<file path="config.mk">
export PLATFORM = ihp-sg13g2
export DESIGN_NAME = pd_power_seq_ctrl
export DESIGN_NICKNAME = d
export VERILOG_FILES = /design/src/rtl/pd_power_seq_ctrl.sv
export SDC_FILE = /design/constraint.sdc
export NUM_CORES = 1
export LEC_CHECK = 0
export ABC_AREA = 1
export BUFFER_PORTS_ARGS = -buffer_cell sg13g2_buf_2
export CAP_MARGIN = 20
export CORE_AREA = 25 25 88 91
export DETAILED_ROUTE_END_ITERATION = 16
export DIE_AREA = 0 0 113 116
export GPL_TIMING_DRIVEN = 1
export HOLD_SLACK_MARGIN = 0.15
export PLACE_DENSITY_LB_ADDON = 0.25
export SETUP_SLACK_MARGIN = 0.15
export SLEW_MARGIN = 20
export SYNTH_ARGS = -nofsm -noshare
export SYNTH_HDL_FRONTEND = slang
export SYNTH_SLANG_ARGS = --single-unit
</file>
<file path="constraint.sdc">
create_clock -name clk -period 1.24 [get_ports clk]
set_input_delay 0.062 -clock clk [delete_from_list [all_inputs] [get_ports clk]]
set_output_delay 0.062 -clock clk [all_outputs]
set_load 0.005 [all_outputs]
</file>
<file path="src/rtl/pd_power_seq_ctrl.sv">
// rtl/pd_power_seq_ctrl.sv - power-domain sequencing controller
// Orders clock gate, isolation, retention strobes and power switch; flags power-switch ack timeouts.
module pd_power_seq_ctrl #(
  parameter int CLK_GAP        = 2,
  parameter int ISO_SETUP      = 2,
  parameter int SAVE_CYCLES    = 1,
  parameter int RESTORE_CYCLES = 1,
  parameter int ACK_TIMEOUT    = 16
) (
  input  logic       clk,
  input  logic       rst,
  input  logic       pwr_down_req,
  input  logic       pwr_up_req,
  input  logic       pwr_ack,
  output logic       clk_en,
  output logic       iso_en,
  output logic       save,
  output logic       restore,
  output logic       pwr_en,
  output logic       pd_off,
  output logic       busy,
  output logic       err,
  output logic [3:0] state_o
);

  localparam int MAX_A = (CLK_GAP > ISO_SETUP) ? CLK_GAP : ISO_SETUP;
  localparam int MAX_B = (SAVE_CYCLES > RESTORE_CYCLES) ? SAVE_CYCLES : RESTORE_CYCLES;
  localparam int MAX_C = (MAX_A > MAX_B) ? MAX_A : MAX_B;
  localparam int MAX_P = (MAX_C > ACK_TIMEOUT) ? MAX_C : ACK_TIMEOUT;
  localparam int CNT_W = $clog2(MAX_P + 1);

  // A timed state of length N exits when the counter, cleared on entry, reaches N-1.
  localparam logic [CNT_W-1:0] GAP_LAST = CNT_W'(CLK_GAP - 1);
  localparam logic [CNT_W-1:0] ISO_LAST = CNT_W'(ISO_SETUP - 1);
  localparam logic [CNT_W-1:0] SAV_LAST = CNT_W'(SAVE_CYCLES - 1);
  localparam logic [CNT_W-1:0] RST_LAST = CNT_W'(RESTORE_CYCLES - 1);
  localparam logic [CNT_W-1:0] ACK_LAST = CNT_W'(ACK_TIMEOUT - 1);

  typedef enum logic [3:0] {
    ST_ON        = 4'd0,
    ST_CLK_STOP  = 4'd1,
    ST_ISO_ON    = 4'd2,
    ST_SAVE      = 4'd3,
    ST_PD_WAIT   = 4'd4,
    ST_OFF       = 4'd5,
    ST_PU_WAIT   = 4'd6,
    ST_RESTORE   = 4'd7,
    ST_ISO_REL   = 4'd8,
    ST_CLK_START = 4'd9,
    ST_ERR       = 4'd10
  } state_e;

  state_e           state_q, state_d;
  logic [CNT_W-1:0] cnt_q, cnt_d;
  logic [7:0]       outs_q, outs_d;

  // Output word: {clk_en, iso_en, save, restore, pwr_en, pd_off, busy, err}
  function automatic logic [7:0] decode(input state_e s);
    case (s)
      ST_ON:        decode = 8'b1000_1000;
      ST_CLK_STOP:  decode = 8'b0000_1010;
      ST_ISO_ON:    decode = 8'b0100_1010;
      ST_SAVE:      decode = 8'b0110_1010;
      ST_PD_WAIT:   decode = 8'b0100_0010;
      ST_OFF:       decode = 8'b0100_0100;
      ST_PU_WAIT:   decode = 8'b0100_1010;
      ST_RESTORE:   decode = 8'b0101_1010;
      ST_ISO_REL:   decode = 8'b0000_1010;
      ST_CLK_START: decode = 8'b0000_1010;
      ST_ERR:       decode = 8'b0100_0001;
      default:      decode = 8'b1000_1000;
    endcase
  endfunction

  always_ff @(posedge clk) begin
    if (rst) begin
      state_q <= ST_ON;
      cnt_q   <= '0;
      outs_q  <= decode(ST_ON);
    end else begin
      state_q <= state_d;
      cnt_q   <= cnt_d;
      outs_q  <= outs_d;
    end
  end

  always_comb begin
    state_d = state_q;
    case (state_q)
      ST_ON:        if (pwr_down_req) state_d = ST_CLK_STOP;
      ST_CLK_STOP:  if (cnt_q == GAP_LAST) state_d = ST_ISO_ON;
      ST_ISO_ON:    if (cnt_q == ISO_LAST) state_d = ST_SAVE;
      ST_SAVE:      if (cnt_q == SAV_LAST) state_d = ST_PD_WAIT;
      // Ack is checked before the timeout so an ack on the final edge wins.
      ST_PD_WAIT: begin
        if (!pwr_ack)               state_d = ST_OFF;
        else if (cnt_q == ACK_LAST) state_d = ST_ERR;
      end
      ST_OFF:       if (pwr_up_req) state_d = ST_PU_WAIT;
      ST_PU_WAIT: begin
        if (pwr_ack)                state_d = ST_RESTORE;
        else if (cnt_q == ACK_LAST) state_d = ST_ERR;
      end
      ST_RESTORE:   if (cnt_q == RST_LAST) state_d = ST_ISO_REL;
      ST_ISO_REL:   if (cnt_q == ISO_LAST) state_d = ST_CLK_START;
      ST_CLK_START: if (cnt_q == GAP_LAST) state_d = ST_ON;
      ST_ERR:       state_d = ST_ERR;
      default:      state_d = ST_ON;
    endcase

    if ((state_d != state_q) || (state_q inside {ST_ON, ST_OFF, ST_ERR})) begin
      cnt_d = '0;
    end else begin
      cnt_d = cnt_q + CNT_W'(1);
    end
  end

  always_comb begin
    outs_d = decode(state_d);
  end

  assign {clk_en, iso_en, save, restore, pwr_en, pd_off, busy, err} = outs_q;
  assign state_o = state_q;

endmodule

</file>
==> Yosys cells after proc, flatten, opt, wreduce, memory -nomap -nowiden <==
Memory sizes are Yosys's and may differ from the RTL's. A register that Yosys moved wholly into a read port is not among the register bits.
Index checks and enable logic that the tools add are counted.
{ "totals": {"inputBits": 5, "mem_bits_ro": 128, "out_inout_bits": 12, "register_bits": 9, "n_memories": 1, "word_cells": 34} }
{ "classes": {"muxes": 12, "n_addsub": 1, "reduce_logical": 5, "eq_ne": 13} }
{ "memory_table": {"columns": ["name", "words", "word_bits", "read_ports", "rd_ports_with_merged_regs", "write_ports", "line", "rtl"], "rows": [
  ["(no name shown)", 16, 8, 1, 1, 0, "59", "case (s)"]
]} }
{ "ops": {"columns": ["cell", "n"], "rows": [
  ["2-to-1 mux 4 bit", 11],
  ["one-hot mux 4 bit (11 select lines)", 1],
  ["equality test 4 x 3 -> 1 bit (second input constant)", 4],
  ["equality test 4 bit (second input constant)", 3],
  ["equality test 4 x 2 -> 1 bit (second input constant)", 2],
  ["adder 5 x 1 -> 5 bit (second input constant)", 1],
  ["equality test 5 x 1 -> 1 bit (second input constant)", 1],
  ["equality test 5 x 4 -> 1 bit (second input constant)", 1],
  ["zero test 5 bit", 1],
  ["equality test 4 x 1 -> 1 bit (second input constant)", 1],
  ["zero test 4 bit", 1],
  ["inequality test 4 bit", 1],
  ["nonzero test 3 bit", 1],
  ["OR reduction 2 bit", 1],
  ["logical OR 1 bit", 1]
]} }

==> Longest topological paths before layout <==
Gate-level depths: netlist of run 1.
{ "logic_depth": {"word_depth": 7, "depth_mapped": 13, "mapped_depth_nobuf": 12} }

==> Least setup slack after synthesis of run 1 <==
No wires, ideal clock.
{ "synth_path": {"path_type": "register to register", "from": "register cnt_q[0]", "to": "register cnt_q[0]", "synth_period_minus_slack_ns": 1.162, "t_arrival_ns": 1.030, "path_stages_with_launch": 11, "path_buffers": 0, "required_ns": 1.108, "path_slack_ns": 0.078, "cell_sequence": "dfrbpq_1 nand2_2 nor2b_2 nand3_1 nand2_2 nand2_1 nand2_1 nand2_2 nor2_2 xnor2_1 nor3_1"} }
{ "synth_via": {"elab_chain_len": 7, "elab_cells_between_ends": 17, "classes_between": "1 x add/sub; 3 x eq/ne; 10 x mux; 3 x reduce/logical"} }
{ "synth_rtl": {"columns": ["element", "line", "rtl"], "rows": [
  ["start: declaration", "54", "logic [CNT_W-1:0] cnt_q, cnt_d;"],
  ["start signal: assignment", "82", "cnt_q <= cnt_d;"],
  ["equality test 5 x 4 -> 1 bit", "97, 102", null],
  ["2-to-1 mux 4 bit", "97, 102", null],
  ["2-to-1 mux 4 bit (on tied branches)", "101, 96", null],
  ["one-hot mux 4 bit (11 select lines)", "89", "case (state_q)"],
  ["inequality test 4 bit", "111", "if ((state_d != state_q) || (state_q inside {ST_ON, ST_OFF, ST_ERR})) begin"],
  ["logical OR 1 bit", "111", null],
  ["OR reduction 2 bit (no source line)", null, null]
]} }
Several ways; a longest one is shown, not always the timed one.
A chain may end at the register's enable or synchronous reset.

==> Final worst setup path of run 1 <==
{ "layout_path": {"from": "register cnt_q[1]", "to": "register cnt_q[0]"} }
{ "layout_via": {"elab_chain_len": 7, "elab_cells_between_ends": 16, "classes_between": "3 x eq/ne; 10 x mux; 3 x reduce/logical"} }
{ "layout_rtl": {"columns": ["element", "line"], "rows": [
  ["equality test 5 x 4 -> 1 bit", "97, 102"],
  ["2-to-1 mux 4 bit", "97, 102"],
  ["2-to-1 mux 4 bit (on tied branches)", "101, 96"],
  ["one-hot mux 4 bit (11 select lines) (*)", "89"],
  ["inequality test 4 bit (*)", "111"],
  ["logical OR 1 bit (*)", "111"],
  ["OR reduction 2 bit (no source line) (*)", null]
]} }
Mark *: on every way between the ends. The rest lies on a longest branch, timed or not.

==> qor.yml, run 1 <==
post-route-worst-setup-slack_ns: 0.000479
syn_area_per_cell_sq_um: 12.8
clock.fmax_mhz: 807
setup.worst_path.class: "flop to flop"
timing.final.hold_violations: 0
cts.clk_slew.worst_paths_ns: 0.07
post_synth_main_area_contributors: "dfrbpq_1, nand2_1, nor2_1"
synth_top_area_share_pct: 43.1
cp_data_arrival_time_ns: 1.30
post-layout-total-power_uw: 1180
finalSetupViolations: 0
io_pins: 17
placeableCoreArea_sq_um: 4010
global_route_overflow: 0
crit_top_cell: "nand2_2"
rows: 17
h-tree-depth: 2
slew_headroom_pct: 93.3
postRouteAntennaNets: 0
setup.worst_path.start: "cnt_q[1]"
floorplan.die.height_microns: 116
netlist_top_cells_count: "nand2_1, nor2_1, inv_1"
timing.critical_path.required_ns: 1.30
numPlacedInstances: 199
critPathCaptureType: "flop"
yosys_most_used_dff: "dfrbpq_1"
synthToLayoutAreaGrowth_pct: 46.8
largest_area_contributor_in_the_netlist: "dfrbpq_1"
final_cells: 233
reg2reg_depth: 12
peakVddDrop_v: 0.00452
path_length_in_cells_of_the_critical_path: 12
yosysSeqAreaShare_pct: 43.1
critical_path.max_stage_delay_ns: 0.22
run_status: "finished clean"
rr_endpoint: "cnt_q[0]"
hold_class: "input pin to flop"
drc_errors: 0
gp_congestion: 0.462
worstSkewPairLatency_ns: 0.20
grt_util_all_layers_pct: 5.12
synth.ff_latch_count: 17
drv.max_cap_violation_count: 0
postRouteWirelength_microns: 4870
dieWidth_microns: 113
maximum_buffer_depth_of_the_clock_tree: 2
post-dp-hpwl_microns: 3150
timing.final.max_slew_violations: 0
critical_path.cell_chain: "nand2_2 > nor2b_2 > nand3_1 > buf_4 > nand2_2 > nand2_2 > nand2_2 > nand2b_2 > nor2_2 > xnor2_1 > buf_2 > nor3_2"
design.final.nets: 237
tritoncts_clock_tree: "done"
leakagePower_uw: 0.0898
antennaDiodeCount: 0
path_max_fanout: 5
floorplan.die_area_sq_um: 13100
final_layout_size_suffix_gt1_share_pct: 44.6
period_needed_ns: 1.24
grt_max_degree: 8
number_of_antenna_violations_at_the_first_check_in_global_routing: 0
cells_after_synth: 151
drt_iter0_drc: 117
synth_most_common_cell: "nand2_1"
skew_final_ns: 0.0127
worstMarginPinSlew_ns: 0.168
preCtsSetupSlack_ns: -0.0205
reg2reg_setup_slack_ns: 0.0005
final.period_utilization_pct: 100
first_pass_grt_wire_length_microns: 7330
via_count_of_the_first_global_routing_pass: 1122
cp-start-kind: "flop"
cts-buffers-inserted: 5
timing.critical_path.buf_inv: 2
detailroute.via_count: 1231
number_of_clock_sinks_seen_by_cts: 17
layout.core_utilization_pct: 70.8
drt-wirelength-per-cell_microns: 20.9
yosysWarningCount: 1
cp-endpoint: "cnt_q[0]"
port_buffers: 16
rsz0062_at_grt: "true"
area_post_placement_sq_um: 2310
dr.pass1.iters: 4
worst_path_max_delay_cell: "dfrbpq_2"
critPathTopFamily: "simple AND/OR/NAND/NOR gates"
final_design_area_no_fill_sq_um: 2840
drt-vias-per-instance: 5.28
synthesis.area_sq_um: 1930
ctsRootBufferMaster: "buf_2"
yosysUniqueCellTypes: 22
power_density_nw_per_um2: 416
initial_core_util_pct: 48.2
r2r-start: "cnt_q[1]"
number_of_max_fanout_violations_in_the_final_report: 0
n_tap_cell: 0
where the power goes:
group          switching, uW  internal [uW]
clock                    132           87.4
combinational            115           84.4
sequential              7.77            755
total                    255            927
what timing repair did:
action / in CTS / in global routing
resized for setup: 36 / 32
hold endpoints to repair: 6 / 0
endpoints found under the setup margin: 17 / 17
setup buffers: 19 / 6
pin swaps: 9 / 19
hold buffers: 1 / 0
state kept, by name, summed over array words and instances (netlist names):
name     cells
cnt_q        5
outs_q       8
state_o      4
how the worst min path moves through the flow:
stage / cells past startpoint / startpoint / slack (ns) / to
4_1_cts: 5 / pwr_ack / 0.19 / outs_q[5]
2_1_floorplan: 1 / rst / 0.11 / outs_q[6]
6_report: 5 / pwr_ack / 0.21 / outs_q[5]
5_1_grt: 5 / pwr_ack / 0.21 / outs_q[5]
3_5_place_dp: 2 / rst / 0.26 / outs_q[6]
3_3_place_gp: 2 / rst / 0.25 / outs_q[6]
per-stage QoR:
stage,hold slack (ns),TNS [ns]
final,0.214,0
after global routing,0.206,-0.702
after CTS,0.190,0
after detailed placement,0.260,-0.0450
after global placement,0.247,0
after floorplan,0.115,0
cells in the final DEF (no fill, tap or decap), types with 4 or more instances in the layout:
| cell type | Yosys | layout |
|---|---|---|
| nand2_1 | 35 | 18 |
| buf_2 | 0 | 27 |
| nor2_2 | 5 | 21 |
| a21oi_1 | 9 | 5 |
| dfrbpq_1 | 17 | 9 |
| buf_1 | 0 | 33 |
| nand2_2 | 5 | 22 |
| nor2b_2 | 2 | 4 |
| a21oi_2 | 0 | 4 |
| tiehi | 1 | 17 |
| dfrbpq_2 | 0 | 8 |
| inv_1 | 19 | 15 |
| inv_2 | 0 | 7 |
| nor3_2 | 0 | 5 |
| o21ai_1 | 5 | 5 |
| nor2_1 | 23 | 7 |
| nand3_1 | 5 | 5 |
worst min-delay path, cell delays in order:
cell,delay [ns]
buf_2,0.08
nand2_2,0.05
nand2_2,0.07
nand2_2,0.08
nor4_2,0.04
metal layers:
metal	up-vias	track usage (%)	wire length [microns]
Metal1	629	-	-
Metal2	538	15.1	2960
Metal4	0	0	313
Metal5	-	0	0
Metal3	64	6.30	1590
cell families (layout without fill, tap and decap cells):
group / Yosys count / count (layout) / synth area share [%]
buffers and inverters: 20 / 86 / 6.10
AO/OA/AOI/OAI: 16 / 16 / 7.69
flip-flops: 17 / 17 / 43.1
AND/OR/NAND/NOR: 94 / 94 / 40.5
other: 1 / 17 / 0.375
XOR/XNOR: 3 / 3 / 2.25
layout make-up:
class	instances	area (sq um)
Clock inverter	3	16.3
Sequential cell	17	847
Fill cell	202	1170
Tie cell	17	123
Timing Repair Buffer	59	517
Inverter	19	116
Clock buffer	5	45.4
Multi-Input combinational cell	113	1170
Note: power is estimated with default switching activity, not from simulation.
==> run 2, diff against run 1 <==
Settings changed: PLACE_DENSITY set to 0.73, PLACE_DENSITY_LB_ADDON 0.25 to not set, TNS_END_PERCENT set to 1.
==> run 2 against run 1 <==
- clock power decreased by 4%
- flip-flop and latch count did not move
- worst hold slack lost 0.0014 ns
- die area stayed put
- clock skew down 0.0090 ns
- critical path depth is 2 lower
- sequential share of layout area is 2.7 points higher
- global-route usage down 0.48 points
- largest cell class unchanged
==> qor.yml, run 2 (same netlist as run 1, synthesis figures left out) <==
run_status: "finished clean"
p_switching_uw: 236  # -7.4%
initial_core_util_pct: 48.2  # unchanged
cp-start-kind: "flop"
placeableCoreArea_sq_um: 4010  # unchanged
post-layout-total-power_uw: 1150  # -3.0%
cts-buffers-inserted: 5  # unchanged
drt_iter0_drc: 100  # -15%
critical_path.cell_chain: "nor2_2 > nand3_1 > buf_1 > nand2_1 > nor2b_2 > nor2b_2 > nand2_2 > nand2_1 > nand2_1 > a21oi_2"
largest_register_ffs: 8  # unchanged
r2r-start: "cnt_q[3]"
hold_class: "input pin to flop"
timing.critical_path.buf_inv: 1  # -1
number_of_clock_sinks_seen_by_cts: 17  # unchanged
timing.final.hold_violations: 0  # unchanged
p_int_uw: 911  # -1.7%
port_buffers: 16  # unchanged
antennaDiodeCount: 0  # unchanged
reg2reg_depth: 10  # -2
floorplan.die_area_sq_um: 13100  # unchanged
worst_path_max_delay_cell: "dfrbpq_2"
critPathTopFamily: "simple AND/OR/NAND/NOR gates"
timing.critical_path.required_ns: 1.30  # about the same
grt_max_degree: 8  # unchanged
maximum_buffer_depth_of_the_clock_tree: 2  # unchanged
worst_hold_path.num_cells: 5  # unchanged
rr_endpoint: "outs_q[1]"
tritoncts_clock_tree: "done"
n_tap_cell: 0  # unchanged
io_pins: 17  # unchanged
layout.filler_cells: 227  # +12%
peakVddDrop_v: 0.00354  # -22%
drc_errors: 0  # unchanged
h-tree-depth: 2  # unchanged
gp_congestion: 0.458  # -0.91%
number_of_antenna_violations_at_the_first_check_in_global_routing: 0  # unchanged
global_route_overflow: 0  # unchanged
critPathCaptureType: "flop"
dieWidth_microns: 113  # unchanged
period_needed_ns: 1.23  # -0.0115 ns
clock.fmax_mhz: 814  # +0.94%
postRouteWirelength_microns: 4320  # -11%
share_clk_of_total_power_pct: 18.4  # -0.2 points
number_of_max_fanout_violations_in_the_final_report: 0  # unchanged
holdCritStartpoint: "pwr_ack"
power_density_nw_per_um2: 442  # +6.2%
worstMarginPinSlew_ns: 0.150  # -0.0180 ns
largest-register: "outs_q"
path_max_fanout: 3  # -2
final.hold.worst_slack_ns: 0.212  # -0.00145 ns
fin_tns_setup_ns: 0  # unchanged
slew_headroom_pct: 94.0  # +0.72 points
fraction_of_power_consumed_by_combinational_cells_pct: 15.1  # -1.8 points
finalSetupViolations: 0  # unchanged
dr.pass1.iters: 4  # unchanged
ctsRootBufferMaster: "buf_2"
postRouteAntennaNets: 0  # unchanged
critical_path.max_stage_delay_ns: 0.21  # about the same
crit_top_cell: "nand2_1"
rows: 17  # unchanged
drt-wirelength-per-cell_microns: 20.1  # -3.8%
cts.clk_slew.worst_paths_ns: 0.05  # -0.02 ns
drt-vias-per-instance: 4.98  # -5.8%
seq_power_share_pct: 66.4  # +1.9 points
floorplan.die.height_microns: 116  # unchanged
swShare_pct: 20.6  # -0.99 points
cp_data_arrival_time_ns: 1.29  # about the same
timing.final.max_slew_violations: 0  # unchanged
worstSkewPairLatency_ns: 0.18  # -0.02 ns
final_common_cell: "buf_2"
reg2reg_setup_slack_ns: 0.01  # about the same
grt_util_all_layers_pct: 4.64  # -0.48 points
skew_final_ns: 0.00369  # -0.00902 ns
final_layout_size_suffix_gt1_share_pct: 35.8  # -8.8 points
drv.max_cap_violation_count: 0  # unchanged
worstHoldEndpoint: "outs_q[5]"
leakagePower_uw: 0.0986  # +9.9%
detailroute.via_count: 1070  # -13%
rsz0062_at_grt: "true"
post-dp-hpwl_microns: 3160  # +0.51%
most-common-layout-cells: "buf_2, nand2_1, inv_1"
setup.worst_path.class: "flop to flop"
via_count_of_the_first_global_routing_pass: 1055  # -6.0%
final.period_utilization_pct: 99.0  # -0.93 points
design.final.nets: 219  # -7.6%
first_pass_grt_wire_length_microns: 6690  # -8.7%
synthToLayoutAreaGrowth_pct: 34.1
==> run 2: changes by cell type in the layout (fill, tap and decap cells not counted), moves of 5 or more <==
| cell | before | now |
|---|---|---|
| buf_1 | 33 | 18 |
| nor2_1 | 7 | 16 |
| nor2_2 | 21 | 12 |
| nand2_1 | 18 | 24 |
| nand2_2 | 22 | 16 |
| inv_1 | 15 | 20 |
| inv_2 | 7 | 2 |
==> run 2: final cells by class <==
cell class | instances | area, sq um | area share (%)
multi-input combinational | 113 | 1100 | 42.6
timing repair buffer | 41 | 352 | 13.6
clock buffer | 5 | 45.4 | 1.75
tie | 17 | 123 | 4.76
sequential | 17 | 846 | 32.6
inverter | 19 | 107 | 4.13
clock inverter | 3 | 16.3 | 0.629
==> run 2: per-layer routing <==
layer   routed length, microns  vias up  part of all wire [%]  track usage [%]
Metal4                     162        0                   3.7                0
Metal3                    1460       30                    34             5.88
Metal2                    2700      448                    63             13.5
Metal1                       -      592                     -                -
Metal5                       0        -                     0                0
==> run 2: power by group through the flow <==
stage / Clock [uW] / Combinational [uW] / Sequential [uW]
2_1_floorplan: 0 / 87.1 / 770
3_3_place_gp: 0 / 127 / 771
3_5_place_dp: 0 / 130 / 772
4_1_cts: 223 / 144 / 761
5_1_grt: 247 / 192 / 761
6_report: 211 / 174 / 762
==> run 2: what timing repair did <==
action	4_1_cts	5_1_grt
setup endpoints to repair	16	17
hold endpoints to repair	6	0
hold buffers	1	0
setup buffers	9	6
resized for setup	21	18
pin swaps	9	9
==> run 2: worst max-delay path by stage <==
| stage | startpoint | end | slack (ns) | cells after the start |
|---|---|---|---|---|
| after global placement | cnt_q[0] | outs_q[1] | -0.007 | 11 |
| after CTS | cnt_q[2] | cnt_q[1] | 0.05 | 10 |
| after detailed placement | cnt_q[0] | outs_q[7] | -0.05 | 10 |
| final | cnt_q[3] | outs_q[1] | 0.01 | 10 |
| after floorplan | cnt_q[0] | cnt_q[0] | 0.08 | 10 |
| after global routing | cnt_q[0] | cnt_q[4] | -0.11 | 12 |
==> run 2: worst register-to-register path: stages, from the launching register on <==
cell and delay, ns:
dfrbpq_2 0.21, nor2_2 0.08, nand3_1 0.15, buf_1 0.10, nand2_1 0.03, nor2b_2 0.13
nor2b_2 0.13, nand2_2 0.08, nand2_1 0.05, nand2_1 0.07, a21oi_2 0.06
==> run 2: per-stage QoR <==
step / setup WS, ns / instance area [sq um] / utilization, % / std cells
global placement: -0.00655 / 2250 / 56.1 / 191
detailed placement: -0.0514 / 2250 / 56.1 / 191
floorplan: 0.0777 / 2050 / - / 167
global route: -0.110 / 2590 / 64.7 / 215
finish: 0.0120 / 2590 / 64.7 / 215
CTS: 0.0453 / 2470 / 61.7 / 209
